--- src/rtl/alu_op_sequencer.sv ---
// alu_op_sequencer: master-side driver for ALU_32.
// Accepts (op, A, B) requests, holds them on the ALU inputs for the
// op-dependent latency, captures reg_C, and returns it over a valid/ready
// response channel. Multiply/divide results are also kept in HI/LO.
// Optional feature macro: ALU_SEQ_PERF_EN adds op_count and busy_cycles.
module alu_op_sequencer #(
  parameter int         SIMPLE_LAT = 1,
  parameter int         MULDIV_LAT = 4,
  parameter logic [4:0] MUL_OP     = 5'b01110,
  parameter logic [4:0] DIV_OP     = 5'b01111
) (
  input  logic        Clock,
  input  logic        Clear,
  input  logic        req_valid,
  output logic        req_ready,
  input  logic [4:0]  req_op,
  input  logic [31:0] req_a,
  input  logic [31:0] req_b,
  output logic        rsp_valid,
  input  logic        rsp_ready,
  output logic [63:0] rsp_data,
  output logic [4:0]  rsp_op,
  output logic [31:0] alu_A,
  output logic [31:0] alu_B,
  output logic [4:0]  alu_Control,
  input  logic [63:0] alu_C,
  output logic [31:0] hi,
  output logic [31:0] lo,
  output logic        busy
`ifdef ALU_SEQ_PERF_EN
  ,
  output logic [31:0] op_count,
  output logic [31:0] busy_cycles
`endif
);

  // The wait counter is 4 bits wide, so both latencies must fit in 1..15.
  generate
    if (SIMPLE_LAT < 1 || SIMPLE_LAT > 15) begin : g_bad_simple_lat
      $error("alu_op_sequencer: SIMPLE_LAT must be in 1..15");
    end
    if (MULDIV_LAT < 1 || MULDIV_LAT > 15) begin : g_bad_muldiv_lat
      $error("alu_op_sequencer: MULDIV_LAT must be in 1..15");
    end
  endgenerate

  localparam logic [3:0] SIMPLE_CNT = 4'(SIMPLE_LAT);
  localparam logic [3:0] MULDIV_CNT = 4'(MULDIV_LAT);

  typedef enum logic [1:0] {
    S_IDLE = 2'd0,
    S_WAIT = 2'd1,
    S_RESP = 2'd2
  } state_t;

  state_t     state;
  state_t     state_next;
  logic [3:0] cnt;
  logic       accept;
  logic       rsp_fire;
  logic       req_is_muldiv;
  logic       alu_is_muldiv;

  // State register; busy is registered from the next state so it tracks
  // state != IDLE without any combinational path to the output.
  always_ff @(posedge Clock) begin
    if (Clear) begin
      state <= S_IDLE;
      busy  <= 1'b0;
    end else begin
      state <= state_next;
      busy  <= (state_next != S_IDLE);
    end
  end

  // Next-state logic: accept in IDLE, count down in WAIT, drain in RESP.
  always_comb begin
    state_next = state;
    unique case (state)
      S_IDLE: if (accept) state_next = S_WAIT;
      S_WAIT: if (cnt == 4'd0) state_next = S_RESP;
      S_RESP: if (rsp_fire) state_next = S_IDLE;
      default: state_next = S_IDLE;
    endcase
  end

  // Combinational outputs and handshake qualifiers.
  always_comb begin
    req_ready     = (state == S_IDLE) && !Clear;
    accept        = req_valid && req_ready;
    rsp_fire      = rsp_valid && rsp_ready;
    req_is_muldiv = (req_op == MUL_OP) || (req_op == DIV_OP);
    alu_is_muldiv = (alu_Control == MUL_OP) || (alu_Control == DIV_OP);
  end

  // Datapath: latch the request onto the ALU, wait out its latency, then
  // capture reg_C into the response (and HI/LO for mul/div).
  always_ff @(posedge Clock) begin
    if (Clear) begin
      alu_A       <= 32'd0;
      alu_B       <= 32'd0;
      alu_Control <= 5'd0;
      cnt         <= 4'd0;
      rsp_valid   <= 1'b0;
      rsp_data    <= 64'd0;
      rsp_op      <= 5'd0;
      hi          <= 32'd0;
      lo          <= 32'd0;
    end else begin
      unique case (state)
        S_IDLE: begin
          if (accept) begin
            alu_A       <= req_a;
            alu_B       <= req_b;
            alu_Control <= req_op;
            cnt         <= req_is_muldiv ? MULDIV_CNT : SIMPLE_CNT;
          end
        end
        S_WAIT: begin
          if (cnt != 4'd0) begin
            cnt <= cnt - 4'd1;
          end else begin
            rsp_data  <= alu_C;
            rsp_op    <= alu_Control;
            rsp_valid <= 1'b1;
            if (alu_is_muldiv) begin
              hi <= alu_C[63:32];
              lo <= alu_C[31:0];
            end
          end
        end
        S_RESP: begin
          if (rsp_fire) rsp_valid <= 1'b0;
        end
        default: begin
          rsp_valid <= 1'b0;
        end
      endcase
    end
  end

`ifdef ALU_SEQ_PERF_EN
  // Performance counters: completed responses and cycles spent non-idle.
  always_ff @(posedge Clock) begin
    if (Clear) begin
      op_count    <= 32'd0;
      busy_cycles <= 32'd0;
    end else begin
      if (rsp_fire) op_count <= op_count + 32'd1;
      if (busy) busy_cycles <= busy_cycles + 32'd1;
    end
  end
`endif

endmodule

--- config.mk ---
export PLATFORM = ihp-sg13g2
export DESIGN_NAME = alu_op_sequencer
export DESIGN_NICKNAME = d
export VERILOG_FILES = /design/src/rtl/alu_op_sequencer.sv
export SDC_FILE = /design/constraint.sdc
export NUM_CORES = 1
export LEC_CHECK = 0
export ABC_AREA = 0
export ABC_CLOCK_PERIOD_IN_PS = 1100
export BUFFER_PORTS_ARGS = -buffer_cell sg13g2_buf_2
export CAP_MARGIN = 5
export CORE_UTILIZATION = 46
export CTS_CLUSTER_DIAMETER = 200
export DETAILED_ROUTE_END_ITERATION = 16
export MAX_ROUTING_LAYER = Metal4
export PLACE_DENSITY = 0.87
export SLEW_MARGIN = 20
export SYNTH_ARGS = -nofsm -noshare
export SYNTH_HDL_FRONTEND = slang
export SYNTH_SLANG_ARGS = --single-unit
--- constraint.sdc ---
create_clock -name Clock -period 1.1 [get_ports Clock]
set_input_delay 0.055 -clock Clock [delete_from_list [all_inputs] [get_ports Clock]]
set_output_delay 0.055 -clock Clock [all_outputs]
set_load 0.01 [all_outputs]
--- ihp-sg13g2_excerpts/config.mk ---
# Excerpt of ihp-sg13g2/config.mk
# The design's config.mk overrides what is set with ?=.
export DONT_USE_CELLS += \
sg13g2_lgcp_1 \
sg13g2_sighold \
sg13g2_slgcp_1 \
sg13g2_dfrbp_2
export CORE_MARGIN ?= 17.5
export PLACE_DENSITY ?= 0.65
export MIN_ROUTING_LAYER    ?= Metal2
export MAX_ROUTING_LAYER    ?= Metal5
--- ihp-sg13g2_excerpts/tech.lef ---
# Excerpt of ihp-sg13g2/lef/sg13g2_tech.lef
LAYER Metal2
  TYPE ROUTING ;
  DIRECTION VERTICAL ;
  PITCH 0.48 ;
  WIDTH 0.20 ;
END Metal2
LAYER Metal3
  TYPE ROUTING ;
  DIRECTION HORIZONTAL ;
  PITCH 0.42 ;
  WIDTH 0.20 ;
END Metal3
LAYER Metal4
  TYPE ROUTING ;
  DIRECTION VERTICAL ;
  PITCH 0.48 ;
  WIDTH 0.20 ;
END Metal4
LAYER Metal5
  TYPE ROUTING ;
  DIRECTION HORIZONTAL ;
  PITCH 0.42 ;
  WIDTH 0.20 ;
END Metal5
# Excerpt of ihp-sg13g2/lef/sg13g2_stdcell.lef
SITE CoreSite
  CLASS CORE ;
  SIZE 0.48 BY 3.78 ;
END CoreSite
--- ihp-sg13g2_excerpts/setRC.tcl ---
# Excerpt of ihp-sg13g2/setRC.tcl
# kohm/um and pF/um, for estimates until the routed wires are extracted.
set_layer_rc -layer Metal2 -resistance 2.53519E-03 -capacitance 1.69121E-04
set_layer_rc -layer Metal3 -resistance 1.54329E-03 -capacitance 1.82832E-04
set_layer_rc -layer Metal4 -resistance 6.31424E-04 -capacitance 1.66454E-04
set_layer_rc -layer Metal5 -resistance 6.84051E-04 -capacitance 8.57431E-05
set_wire_rc -signal -resistance 2.07259E-03 -capacitance 1.73072E-04
set_wire_rc -clock -resistance 2.48603E-03 -capacitance 1.44812E-04
--- ihp-sg13g2_excerpts/cells.lib ---
/* Parts of the Liberty data used for synthesis and timing (excerpt, values as in the source). It
   holds, for a selection of cell families, the type with the most instances after synthesis of the
   first run. It also covers part of the worst setup path after synthesis of the first run. Delay
   tables are given for some arcs of that path. Other cells, attributes and tables are omitted. */
/* ihp-sg13g2/lib/sg13g2_stdcell_typ_1p20V_25C.lib */
library (sg13g2_stdcell_typ_1p20V_25C) {
  delay_model : table_lookup;
  capacitive_load_unit (1,pf);
  leakage_power_unit : "1pW";
  time_unit : "1ns";
  voltage_unit : "1V";
  nom_temperature : 25;
  nom_voltage : 1.2;
  operating_conditions (sg13g2_stdcell_typ_1p20V_25C) {
    process : 1;
    temperature : 25;
    voltage : 1.2;
  }
  lu_table_template (TIMING_DELAY_7x7ds1) {
    variable_1 : input_net_transition;
    variable_2 : total_output_net_capacitance;
  }
  cell (sg13g2_a21oi_1) {
    area : 9.072;
    cell_leakage_power : 114.477;
    pin (Y) {
      direction : "output";
      function : "!((A1*A2)+B1)";
      max_capacitance : 0.3;
    }
    pin (A1) {
      direction : "input";
      capacitance : 0.00301392;
    }
    pin (A2) {
      direction : "input";
      capacitance : 0.00304949;
    }
    pin (B1) {
      direction : "input";
      capacitance : 0.00287829;
    }
  }
  cell (sg13g2_buf_1) {
    area : 7.2576;
    cell_leakage_power : 110.317;
    pin (X) {
      direction : "output";
      function : "A";
      max_capacitance : 0.3;
    }
    pin (A) {
      direction : "input";
      capacitance : 0.00226339;
    }
  }
  cell (sg13g2_dfrbpq_1) {
    area : 48.9888;
    cell_leakage_power : 510.516;
    pin (Q) {
      direction : "output";
      function : "IQ";
      max_capacitance : 0.3;
    }
    pin (CLK) {
      direction : "input";
      capacitance : 0.00276968;
    }
    pin (D) {
      direction : "input";
      capacitance : 0.00141962;
    }
    pin (RESET_B) {
      direction : "input";
      capacitance : 0.00508666;
    }
    ff (IQ,IQN) {
      clear : "RESET_B'";
      clocked_on : "CLK";
      next_state : "D";
    }
  }
  cell (sg13g2_nand2_1) {
    area : 7.2576;
    cell_leakage_power : 81.2456;
    pin (Y) {
      direction : "output";
      function : "!(A*B)";
      max_capacitance : 0.3;
      timing () {
        related_pin : "B";
        timing_sense : negative_unate;
        timing_type : combinational;
        cell_rise (TIMING_DELAY_7x7ds1) {
          index_1 ("0.0186, 0.0966, 0.174, 0.3294, 0.6408, 1.263, 2.5074");
          index_2 ("0.001, 0.0234, 0.039, 0.0648, 0.108, 0.18, 0.3");
          values ( \
            "0.0264791, 0.090237, 0.133536, 0.204924, 0.324401, 0.523744, 0.855106", \
            "0.0522366, 0.133473, 0.178013, 0.249646, 0.36911, 0.568743, 0.899858", \
            "0.0659379, 0.1681, 0.217453, 0.29175, 0.411651, 0.610547, 0.942475", \
            "0.0840519, 0.222351, 0.284003, 0.369849, 0.497313, 0.699015, 1.03054", \
            "0.106256, 0.301444, 0.384298, 0.495999, 0.649235, 0.869541, 1.20945", \
            "0.131124, 0.403961, 0.522651, 0.673976, 0.877915, 1.15026, 1.53505", \
            "0.154918, 0.530652, 0.699457, 0.919187, 1.20134, 1.57142, 2.06205" \
          );
        }
      }
    }
    pin (A) {
      direction : "input";
      capacitance : 0.00288593;
    }
    pin (B) {
      direction : "input";
      capacitance : 0.00297812;
    }
  }
  cell (sg13g2_o21ai_1) {
    area : 9.072;
    cell_leakage_power : 126.64;
    pin (Y) {
      direction : "output";
      function : "!((A1+A2)*B1)";
      max_capacitance : 0.3;
    }
    pin (A1) {
      direction : "input";
      capacitance : 0.00337155;
    }
    pin (A2) {
      direction : "input";
      capacitance : 0.0033406;
    }
    pin (B1) {
      direction : "input";
      capacitance : 0.00320963;
    }
  }
  cell (sg13g2_or4_1) {
    area : 14.5152;
    pin (X) {
      direction : "output";
      function : "(A+B+C+D)";
      max_capacitance : 0.3;
      timing () {
        related_pin : "D";
        timing_sense : positive_unate;
        timing_type : combinational;
        cell_fall (TIMING_DELAY_7x7ds1) {
          index_1 ("0.0186, 0.0966, 0.174, 0.3294, 0.6408, 1.263, 2.5074");
          index_2 ("0.001, 0.0234, 0.039, 0.0648, 0.108, 0.18, 0.3");
          values ( \
            "0.140717, 0.227439, 0.269335, 0.331066, 0.429531, 0.590212, 0.856676", \
            "0.166576, 0.253652, 0.295168, 0.357419, 0.455544, 0.61642, 0.883114", \
            "0.190548, 0.278023, 0.319844, 0.382225, 0.48088, 0.641735, 0.908405", \
            "0.228767, 0.317814, 0.359922, 0.422907, 0.522306, 0.683671, 0.950641", \
            "0.28448, 0.377771, 0.420189, 0.482628, 0.582711, 0.744735, 1.0125", \
            "0.356484, 0.462667, 0.506908, 0.571073, 0.669032, 0.830473, 1.09893", \
            "0.458188, 0.582065, 0.629707, 0.696459, 0.79715, 0.960207, 1.22607" \
          );
        }
      }
    }
    pin (A) {
      direction : "input";
      capacitance : 0.00258785;
    }
    pin (B) {
      direction : "input";
      capacitance : 0.00249715;
    }
    pin (C) {
      direction : "input";
      capacitance : 0.00246439;
    }
    pin (D) {
      direction : "input";
      capacitance : 0.00238229;
    }
  }
}
# Use of the excerpt's cells after synthesis of the first run
[synth_cell_usage]
columns = ["cell_type", "count", "area_um2"]
rows = [
  ["dfrbpq_1", 210, 10287.6],
  ["nand2_1", 207, 1502.3],
  ["a21oi_1", 140, 1270.1],
  ["o21ai_1", 136, 1233.8],
  ["buf_1", 30, 217.7],
  ["or4_1", 2, 29.0],
  ["types not in the excerpt (23)", 218, 2529.2],
  ["all cells", 943, 17069.8],
]

# Worst setup path after synthesis of the first run, arc by arc
# No wires, ideal clock.
[synth_launch]
kind = "flip-flop to flip-flop"
launch_clk_at_ns = 0.0000
[synth_arcs]
columns = ["cell_type", "arc", "edge_in_out", "input_transition_ns", "fanout", "load_cap_pF", "arc_delay_ns"]
rows = [
  ["dfrbpq_1", "CLK -> Q", "rise -> fall", 0.0000, 5, 0.0132, 0.1751],
  ["or2_1", "A -> X", "fall -> fall", 0.0494, 1, 0.0026, 0.1089],
  ["buf_2", "A -> X", "fall -> fall", 0.0270, 5, 0.0149, 0.0837],
  ["or4_1", "D -> X", "fall -> fall", 0.0361, 1, 0.0036, 0.1564],
  ["buf_4", "A -> X", "fall -> fall", 0.0439, 8, 0.0699, 0.1226],
  ["buf_16", "A -> X", "fall -> fall", 0.0668, 10, 0.0636, 0.0973],
  ["buf_8", "A -> X", "fall -> fall", 0.0293, 10, 0.0286, 0.0779],
  ["nand2_1", "B -> Y", "fall -> rise", 0.0266, 1, 0.0031, 0.0352],
  ["a21oi_1", "A2 -> Y", "rise -> fall", 0.0290, 1, 0.0014, 0.0494],
]
[synth_capture]
arrival_ns = 0.9065
t_required_ns = 0.9740
setup_slack_ns = 0.0675

==> results by group, run 1 <==
Global route
  • First-pass GRT wire length: 77100 um
  • Gr usage total: 0.179
  • Gr ovfl total: 0
  • Initial antenna violation count: 0
  • Vias in the first global route: 9989
  • Largest net degree at the start of global routing: 9

Drt
  • Vias: 10100
  • First drt pass iteration count: 5
  • Vias per cell: 5.79
  • Total wire length: 55300 um
  • DRC viols: 0
  • WL/cell: 31.7 um
  • DRC violation total after the first TritonRoute iteration: 783
  • Number of antenna-violating nets in the routed design: 0

Die
  • Tapcell count: 0
  • Die W: 228 um
  • Ports: 342
  • CORE AREA: 36300 um2
  • Total die area: 51800 um2
  • Row cnt: 50
  • DIE HEIGHT: 228 um
  • Initial Utilization: 0.470

Clock tree
  • TritonCTS buffer count: 32
  • Max clock buf depth: 3
  • CTS tree: built
  • Worst skew pair latency: 0.30 ns
  • H-tree depth: 2
  • Clock-pin slew on the worst setup and hold paths: 0.03 ns
  • # clock sinks: 210
  • Root Driver: buf_8

Status
  • Violated checks: setup timing
  • Outcome: complete, but fails checks

Logic synthesis
  • Post-synthesis cell area: 17100 um2
  • Area leader, netlist: dfrbpq_1
  • #FFs+latches synth: 210
  • Synth top area share: 0.603
  • Seq/Total Area, Yosys: 0.603
  • Most common cell in the netlist: dfrbpq_1
  • Mean Syn Cell Area: 18.1 um2
  • Top_reg_cell synth: dfrbpq_1
  • Synth top cells by count: 210 x dfrbpq_1, 207 x nand2_1, 140 x a21oi_1
  • Mapped Cells: 943
  • Netlist cell types: 29
  • Top area cells in the synthesized netlist: dfrbpq_1 60%, nand2_1 8.8%, a21oi_1 7.4%
  • Warnings, synthesis: 1

STA
  • Setup ws final: -0.151 ns
  • Count of final setup violators: 140
  • Setup TNS Final: -8.21 ns
  • Minimum clock period: 1.25 ns
  • Period utilization: 1.14
  • Fmax: 800 MHz
  • RSZ-0062 raised after global routing: true
  • Hold Fails Final Rpt: 0
  • Worst-margin pin slew: 0.260 ns
  • Max-fanout violation count: 0
  • Min Hold Slack: 0.0639 ns
  • Max-slew violations: 0
  • Clock Skew: 0.0117 ns
  • Max transition margin: 0.896

Placed design
  • Port Buffers: 341
  • Placed instance area: 22000 um2
  • DP Wirelength: 34600 um
  • Gp weighted congestion: 0.808

Hold path
  • Hold Path End: cnt[3]
  • Tightest Hold Check Type: primary input to flip-flop
  • Hold Startpoint: Clear
  • Hold Path Depth: 3

Setup path
  • Top delay family on crit path: simple AND/OR/NAND/NOR gates
  • Most Frequent Cell on Critical Path: buf_16
  • Capturing point of the worst reg2reg path: lo[1]
  • Reg2reg path depth: 7
  • Critical path type: flip-flop to flip-flop
  • Flop2flop setup slack: -0.15 ns
  • Slowest CP cell: dfrbpq_1
  • Crit. End Element: flip-flop
  • Slowest stage delay, CP: 0.19 ns
  • Setup crit start kind: flip-flop
  • R2r startpoint: cnt[1]
  • Crit path buf inv count: 3
  • CP Data Required Time: 1.26 ns
  • Critical Path Stages: 7
  • CP arrival: 1.41 ns
  • CP max FO: 7
  • CP Cell Sequence: or2_1, nor4_2, buf_2, buf_16, buf_16, nand3_1, a21oi_1

Power and ir drop
  • Design Power: 19.2 mW
  • Power density over cell area: 714 nW/um2
  • Static leakage: 871 nW
  • VDD IR-drop max: 102000 uV

Run
  • Max Cap Viol: 0

Final layout
  • Finished Cell Area: 26900 um2
  • Nets: 1879
  • ANT cells: 0
  • Share of layout cells above drive strength 1: 0.312
  • Synth-to-layout area growth: 57.8%
## area by class of cell
class	instances	area (um2)
tie cells	210	1520
flip-flops and latches	210	10300
multi-input cells	644	5860
repair buffers	642	7810
clock buffers	34	1430
inverters	2	10.9
fillers	1351	9360
## cell families after synthesis
group / count (synthesis) / synth area share
and+or+nand+nor: 365 / 0.175
AOI/OAI and AO/OA: 279 / 0.149
DFF: 210 / 0.603
buffers and inverters: 88 / 0.0729
other: 1 / 0.000425
## timing repair
item                                    4_1_cts  5_1_grt
hold endpoints to repair                    198        0
pin swaps                                    19       79
hold buffers                                134        0
setup buffers                                 6        6
endpoints found under the setup margin       74      188
gates resized for setup                      48      120
## registers in the layout (all words and copies together) (netlist names)
signal,flops
rsp_data,64
alu_A,32
alu_B,32
hi,32
lo,32
alu_Control,5
rsp_op,5
cnt,4
state,2
busy,1
rsp_valid,1
## how the worst max path moves through the flow
stage                        start      endpoint  slack [ns]
after CTS                   cnt[1]        lo[31]       -0.03
after global placement    state[1]   rsp_data[3]      -0.001
final                       cnt[1]         lo[1]       -0.15
after floorplan             cnt[0]  rsp_data[26]        0.07
after detailed placement  state[0]     alu_B[16]       -0.09
after global routing        cnt[1]         lo[1]       -0.20
## layer usage
layer   up-vias  routed length (um)  track usage
Metal5        -                   0            -
Metal4        0                4380       0.0165
Metal3      531               22100        0.187
Metal2     4813               28800        0.332
Metal1     4740                   -            -
## through the flow
step,setup WS (ns),util,cells
2_1_floorplan,0.0675,-,1152
3_3_place_gp,-0.00138,0.607,1562
3_5_place_dp,-0.0918,0.607,1563
4_1_cts,-0.0311,0.719,1736
5_1_grt,-0.195,0.742,1742
6_report,-0.151,0.742,1742
## worst reg2reg max path: stages (launching register included)
cell and delay [ns]:
dfrbpq_1 0.19, or2_1 0.17, nor4_2 0.19, buf_2 0.17, buf_16 0.10, buf_16 0.08
nand3_1 0.11, a21oi_1 0.11
## placed cells by master, fill, tap and decap left out, types with 2 or more instances in the layout
cell type / Yosys / final
nor2_1: 4 / 3
inv_1: 2 / 2
buf_2: 19 / 364
and2_1: 4 / 3
buf_1: 30 / 77
buf_16: 2 / 47
or4_1: 2 / 2
nor3_2: 1 / 2
or3_1: 3 / 3
o21ai_1: 136 / 136
tiehi: 1 / 210
nand2b_1: 68 / 68
nand3_1: 65 / 65
dlygate4sd3_1: 0 / 134
nand2_1: 207 / 168
a21oi_2: 0 / 33
a21oi_1: 140 / 107
dfrbpq_1: 210 / 210
buf_8: 27 / 31
nor2b_1: 2 / 2
a21o_1: 2 / 2
buf_4: 8 / 23
nand2_2: 0 / 39
## power by group
part,total [mW],internal [mW],switching [mW]
clock,6.38,4.14,2.24
combinational,1.97,1.02,0.947
sequential,10.9,10.7,0.142
Note: power is estimated with default switching activity, not from simulation.
==> run 2: changes to the inputs <==
- CAP_MARGIN: 5 -> 20
- MAX_ROUTING_LAYER: Metal4 -> default
- SLEW_MARGIN: 20 -> 5
==> run 2 against run 1 <==
Compared with the run above:
- the flow still finishes with violations (setup timing)
- clock skew fell by 0.0011 ns
- final area about the same
- worst setup slack is essentially flat
- die area unchanged
- cell count is essentially flat
- sequential share of layout area is essentially flat
- sequential power is essentially flat
- maximum frequency about the same
- utilization barely moved
==> results by group, run 2 (same netlist as run 1, synthesis figures left out) <==
Setup path
  • Setup crit end: lo[9]
  • CP max FO: 7
  • Crit. End Element: flip-flop
  • Setup crit start kind: flip-flop
  • Worst Setup SP: cnt[1]
  • R2r startpoint: cnt[1]
  • Critical path type: flip-flop to flip-flop
  • Flop2flop setup slack: -0.15 ns
  • CP arrival: 1.41 ns
  • Reg2reg path depth: 7
  • Capturing point of the worst reg2reg path: lo[9]
  • CP Data Required Time: 1.26 ns

Global route
  • Vias in the first global route: 9919
  • Initial antenna violation count: 0
  • Gr usage total: 0.130
  • Metal3 Track Usage GR: 0.187
  • GRT Metal2 Usage: 0.331
  • Largest net degree at the start of global routing: 9
  • First-pass GRT wire length: 76800 um
  • Most crowded layer after global routing: Metal2
  • Gr ovfl total: 0
  • GR Util Metal4: 0.0170

STA
  • Setup ws final: -0.151 ns
  • Max-slew violations: 0
  • Fmax: 799 MHz
  • Min Hold Slack: 0.0595 ns
  • Worst-margin pin slew: 0.252 ns
  • Count of final setup violators: 139
  • Minimum clock period: 1.25 ns
  • RSZ-0062 raised after global routing: true
  • Hold Fails Final Rpt: 0
  • Max transition margin: 0.900
  • Clock Skew: 0.0106 ns
  • Max-fanout violation count: 0
  • Period utilization: 1.14

Power and ir drop
  • Design Power: 19.2 mW
  • VDD IR-drop max: 102000 uV
  • Power density over cell area: 713 nW/um2
  • Seq pwr share: 0.566
  • Pint: 15.9 mW
  • Static leakage: 871 nW
  • Clock power frac: 0.332
  • Switching Share: 0.173
  • Gate power share: 0.102
  • Switching pwr: 3.32 mW

Clock tree
  • H-tree depth: 2
  • TritonCTS buffer count: 32
  • Root Driver: buf_8
  • CTS tree: built
  • Worst skew pair latency: 0.31 ns
  • Clock-pin slew on the worst setup and hold paths: 0.03 ns
  • # clock sinks: 210
  • Max clock buf depth: 3

Final layout
  • Finished Cell Area: 26900 um2
  • ANT cells: 0
  • Commonest non-fill, non-tap cells in the layout: 364 x buf_2, 210 x dfrbpq_1, 210 x tiehi
  • Share of layout cells above drive strength 1: 0.312
  • Reg area: 10300 um2
  • Multi-input gate area: 5870 um2
  • Max reg flops: 64
  • Most common cell after layout, fill and taps aside: buf_2
  • Nets: 1878
  • Synth-to-layout area growth: 57.8%
  • Most flops, register: rsp_data
  • Finished Layout Cells: 1741
  • FILL cells: 1347

Drt
  • WL/cell: 31.9 um
  • Total wire length: 55500 um
  • Metal4 WL: 5090 um
  • DRC violation total after the first TritonRoute iteration: 845
  • Number of antenna-violating nets in the routed design: 0
  • WL Metal3: 22000 um
  • DRC viols: 0
  • First drt pass iteration count: 5
  • Vias per cell: 5.85
  • Wire length on Metal2: 28400 um
  • Vias: 10200

Die
  • CORE AREA: 36300 um2
  • Initial Utilization: 0.470
  • Tapcell count: 0
  • Ports: 342
  • DIE HEIGHT: 228 um
  • Total die area: 51800 um2
  • Die W: 228 um
  • Row cnt: 50

Hold path
  • Tightest Hold Check Type: primary input to flip-flop
  • Hold Startpoint: Clear

Placed design
  • Placed instance count: 1563
  • Placed instance area: 22000 um2
  • Gp weighted congestion: 0.638
  • Port Buffers: 341
  • DP Wirelength: 34600 um
  • Pre-CTS setup slack: -0.0918 ns

Status
  • Outcome: complete, but fails checks
  • Violated checks: setup timing

Run
  • Max Cap Viol: 0
## run 2: cell count changes in the layout (fill, tap and decap cells not counted), sizes merged
| cell | delta |
|---|---|
| buf | -1 |
## run 2: timing repair
item,CTS,global route
pin swaps,19,75
setup buffers,6,5
resized for setup,48,121
hold buffers,134,0
hold endpoints to repair,198,0
setup endpoints to repair,74,188
## run 2: metal layers
| metal | part of all wire | up-vias |
|---|---|---|
| Metal5 | 0.00067 | - |
| Metal4 | 0.092 | 12 |
| Metal3 | 0.40 | 589 |
| Metal2 | 0.51 | 4838 |
| Metal1 | - | 4742 |
## run 2: worst min path at each step
stage / cells past startpoint / slack [ns] / endpoint
after floorplan: 2 / 0.15 / alu_A[0]
after global placement: 3 / 0.21 / alu_A[11]
after detailed placement: 3 / 0.22 / alu_A[22]
after CTS: 4 / 0.04 / busy
after global routing: 3 / 0.05 / cnt[3]
final: 3 / 0.06 / cnt[3]
## run 2: area by class of cell
cell class / instances / share of cell area
sequential: 210 / 0.382
timing repair buffer: 641 / 0.290
multi-input combinational: 644 / 0.218
tie: 210 / 0.0566
clock buffer: 34 / 0.0532
inverter: 2 / 0.000404
## run 2: power groups by stage
stage	clock network, mW	logic, mW	registers (mW)
3_3_place_gp	0	1.24	10.9
4_1_cts	6.36	1.67	10.9
2_1_floorplan	0	0.640	11.0
6_report	6.37	1.97	10.9
5_1_grt	6.66	2.09	10.9
3_5_place_dp	0	1.27	10.9
## run 2: per-stage QoR
| stage | TNS (ns) | utilization |
|---|---|---|
| after floorplan | 0 | - |
| after global placement | -0.00148 | 0.607 |
| after detailed placement | -1.28 | 0.607 |
| after CTS | -0.207 | 0.719 |
| after global routing | -16.80 | 0.742 |
| final | -9.73 | 0.742 |
## run 2: critical path, cell delays in order, from the launching register on
cell and delay [ns]:
dfrbpq_1 0.19, or2_1 0.17, nor4_2 0.20, buf_2 0.17, buf_16 0.10, buf_16 0.07, nand3_1 0.09, a21oi_1 0.11
==> run 3: changes to the inputs <==
- SKIP_CTS_REPAIR_TIMING: default -> 1
==> run 3 against run 2 <==
Compared with the run above:
- largest power group unchanged
- count of clock-buffer cells in the layout is the same
- the flow still finishes with violations (setup timing)
- sequential share of layout area grew 0.50 points
- clock power is essentially flat
- highest routed layer unchanged
- cell count is the same
- hold slack improved by 0.0017 ns
==> results by group, run 3 (same netlist as run 1, synthesis figures left out) <==
Status
  • Outcome: complete, but fails checks
  • Violated checks: setup timing

Global route
  • Gr usage total: 0.105
  • Largest net degree at the start of global routing: 9
  • Gr ovfl total: 0
  • First-pass GRT wire length: 63300 um
  • Vias in the first global route: 8831
  • Initial antenna violation count: 0

Power and ir drop
  • VDD IR-drop max: 16800 uV
  • Power density over cell area: 718 nW/um2
  • Design Power: 19.1 mW
  • Static leakage: 872 nW

Placed design
  • Placed instance area: 22000 um2
  • Gp weighted congestion: 0.638
  • Port Buffers: 341
  • DP Wirelength: 34600 um

Final layout
  • Share of layout cells above drive strength 1: 0.302
  • FILL cells: 1418
  • Nets: 1878
  • Synth-to-layout area growth: 55.8%
  • Most flops, register: rsp_data
  • Commonest non-fill, non-tap cells in the layout: 366 x buf_2, 210 x tiehi, 208 x dfrbpq_1
  • Max reg flops: 64
  • Most common cell after layout, fill and taps aside: buf_2
  • Finished Cell Area: 26600 um2
  • ANT cells: 0

Setup path
  • R2r startpoint: cnt[1]
  • CP arrival: 1.35 ns
  • Capturing point of the worst reg2reg path: lo[7]
  • Critical path type: flip-flop to flip-flop
  • Worst Setup SP: cnt[1]
  • Slowest stage delay, CP: 0.19 ns
  • Slowest CP cell: nor4_2
  • Setup crit start kind: flip-flop
  • CP Cell Sequence: or2_1, nor4_2, buf_4, buf_2, nand3_1, a21oi_1
  • Crit path buf inv count: 2
  • CP Data Required Time: 1.26 ns
  • Reg2reg path depth: 6
  • Flop2flop setup slack: -0.09 ns
  • Top delay family on crit path: simple AND/OR/NAND/NOR gates
  • CP max FO: 7
  • Crit. End Element: flip-flop

STA
  • Hold Fails Final Rpt: 0
  • Clock Skew: 0.00950 ns
  • Worst-margin pin slew: 0.212 ns
  • Period utilization: 1.08
  • Setup ws final: -0.0919 ns
  • Minimum clock period: 1.19 ns
  • Max-fanout violation count: 0
  • RSZ-0062 raised after global routing: true
  • Fmax: 839 MHz
  • Max transition margin: 0.915
  • Min Hold Slack: 0.0612 ns
  • Count of final setup violators: 98
  • Max-slew violations: 0

Run
  • Max Cap Viol: 0

Drt
  • Vias per cell: 5.68
  • First drt pass iteration count: 5
  • DRC violation total after the first TritonRoute iteration: 713
  • Total wire length: 53200 um
  • DRC viols: 0
  • WL/cell: 30.6 um
  • Vias: 9886
  • Number of antenna-violating nets in the routed design: 0

Hold path
  • Hold Path End: busy
  • Hold Startpoint: rsp_ready
  • Tightest Hold Check Type: primary input to flip-flop
  • Hold Path Depth: 4

Die
  • CORE AREA: 36300 um2
  • Total die area: 51800 um2
  • Tapcell count: 0
  • Row cnt: 50
  • Die W: 228 um
  • Initial Utilization: 0.470
  • Ports: 342
  • DIE HEIGHT: 228 um

Clock tree
  • Root Driver: buf_8
  • Max clock buf depth: 3
  • TritonCTS buffer count: 32
  • # clock sinks: 210
  • CTS tree: built
  • Worst skew pair latency: 0.30 ns
  • Clock-pin slew on the worst setup and hold paths: 0.03 ns
  • H-tree depth: 2
## run 3: cell count changes in the layout (fill, tap and decap cells not counted)
cell	before	now
nand2_2	40	25
dfrbpq_1	210	208
dfrbpq_2	0	2
a21oi_2	34	25
buf_4	23	25
buf_2	364	366
buf_16	48	37
buf_8	29	39
buf_1	77	74
a21oi_1	106	115
nand2_1	167	182
## run 3: where the power goes
part	internal, mW	total, mW	switching [mW]
logic	0.973	1.88	0.904
registers	10.7	10.9	0.141
clock network	4.14	6.35	2.21
## run 3: worst max path at each step
stage,to,depth (start not counted)
global route,rsp_data[53],7
global placement,rsp_data[3],7
detailed placement,alu_B[16],9
CTS,alu_B[16],9
finish,lo[7],6
floorplan,rsp_data[26],8
## run 3: final cells by class
type / count / area (um2) / share of cell area
flip-flops and latches: 210 / 10300 / 0.387
tie cells: 210 / 1520 / 0.0573
multi-input cells: 644 / 5770 / 0.217
inverters: 2 / 10.9 / 0.000409
clock buffers: 34 / 1430 / 0.0539
repair buffers: 641 / 7570 / 0.285
## run 3: layer usage
metal / GRT usage / vias to the layer above / share of wire / routed length [um]
Metal1: - / 4743 / - / -
Metal2: 0.249 / 4653 / 0.52 / 27900
Metal3: 0.175 / 486 / 0.40 / 21600
Metal4: 0.00253 / 4 / 0.070 / 3750
Metal5: 0 / - / 0.00034 / 18
## run 3: worst register-to-register path: cells and delay by family, from the launching register on
family	cells	stage delay (ns)
DFF	1	0.18
AOI/OAI and AO/OA	1	0.11
and+or+nand+nor	3	0.47
buffers and inverters	2	0.30
## run 3: per-stage QoR
| step | utilization | instances | setup TNS (ns) | worst slack [ns] |
|---|---|---|---|---|
| after floorplan | - | 1152 | 0 | 0.0675 |
| after global placement | 0.607 | 1562 | -0.00148 | -0.00138 |
| after detailed placement | 0.607 | 1563 | -1.28 | -0.0918 |
| after CTS | 0.647 | 1597 | -2.34 | -0.105 |
| after global routing | 0.733 | 1741 | -12.10 | -0.160 |
| final | 0.733 | 1741 | -3.04 | -0.0919 |
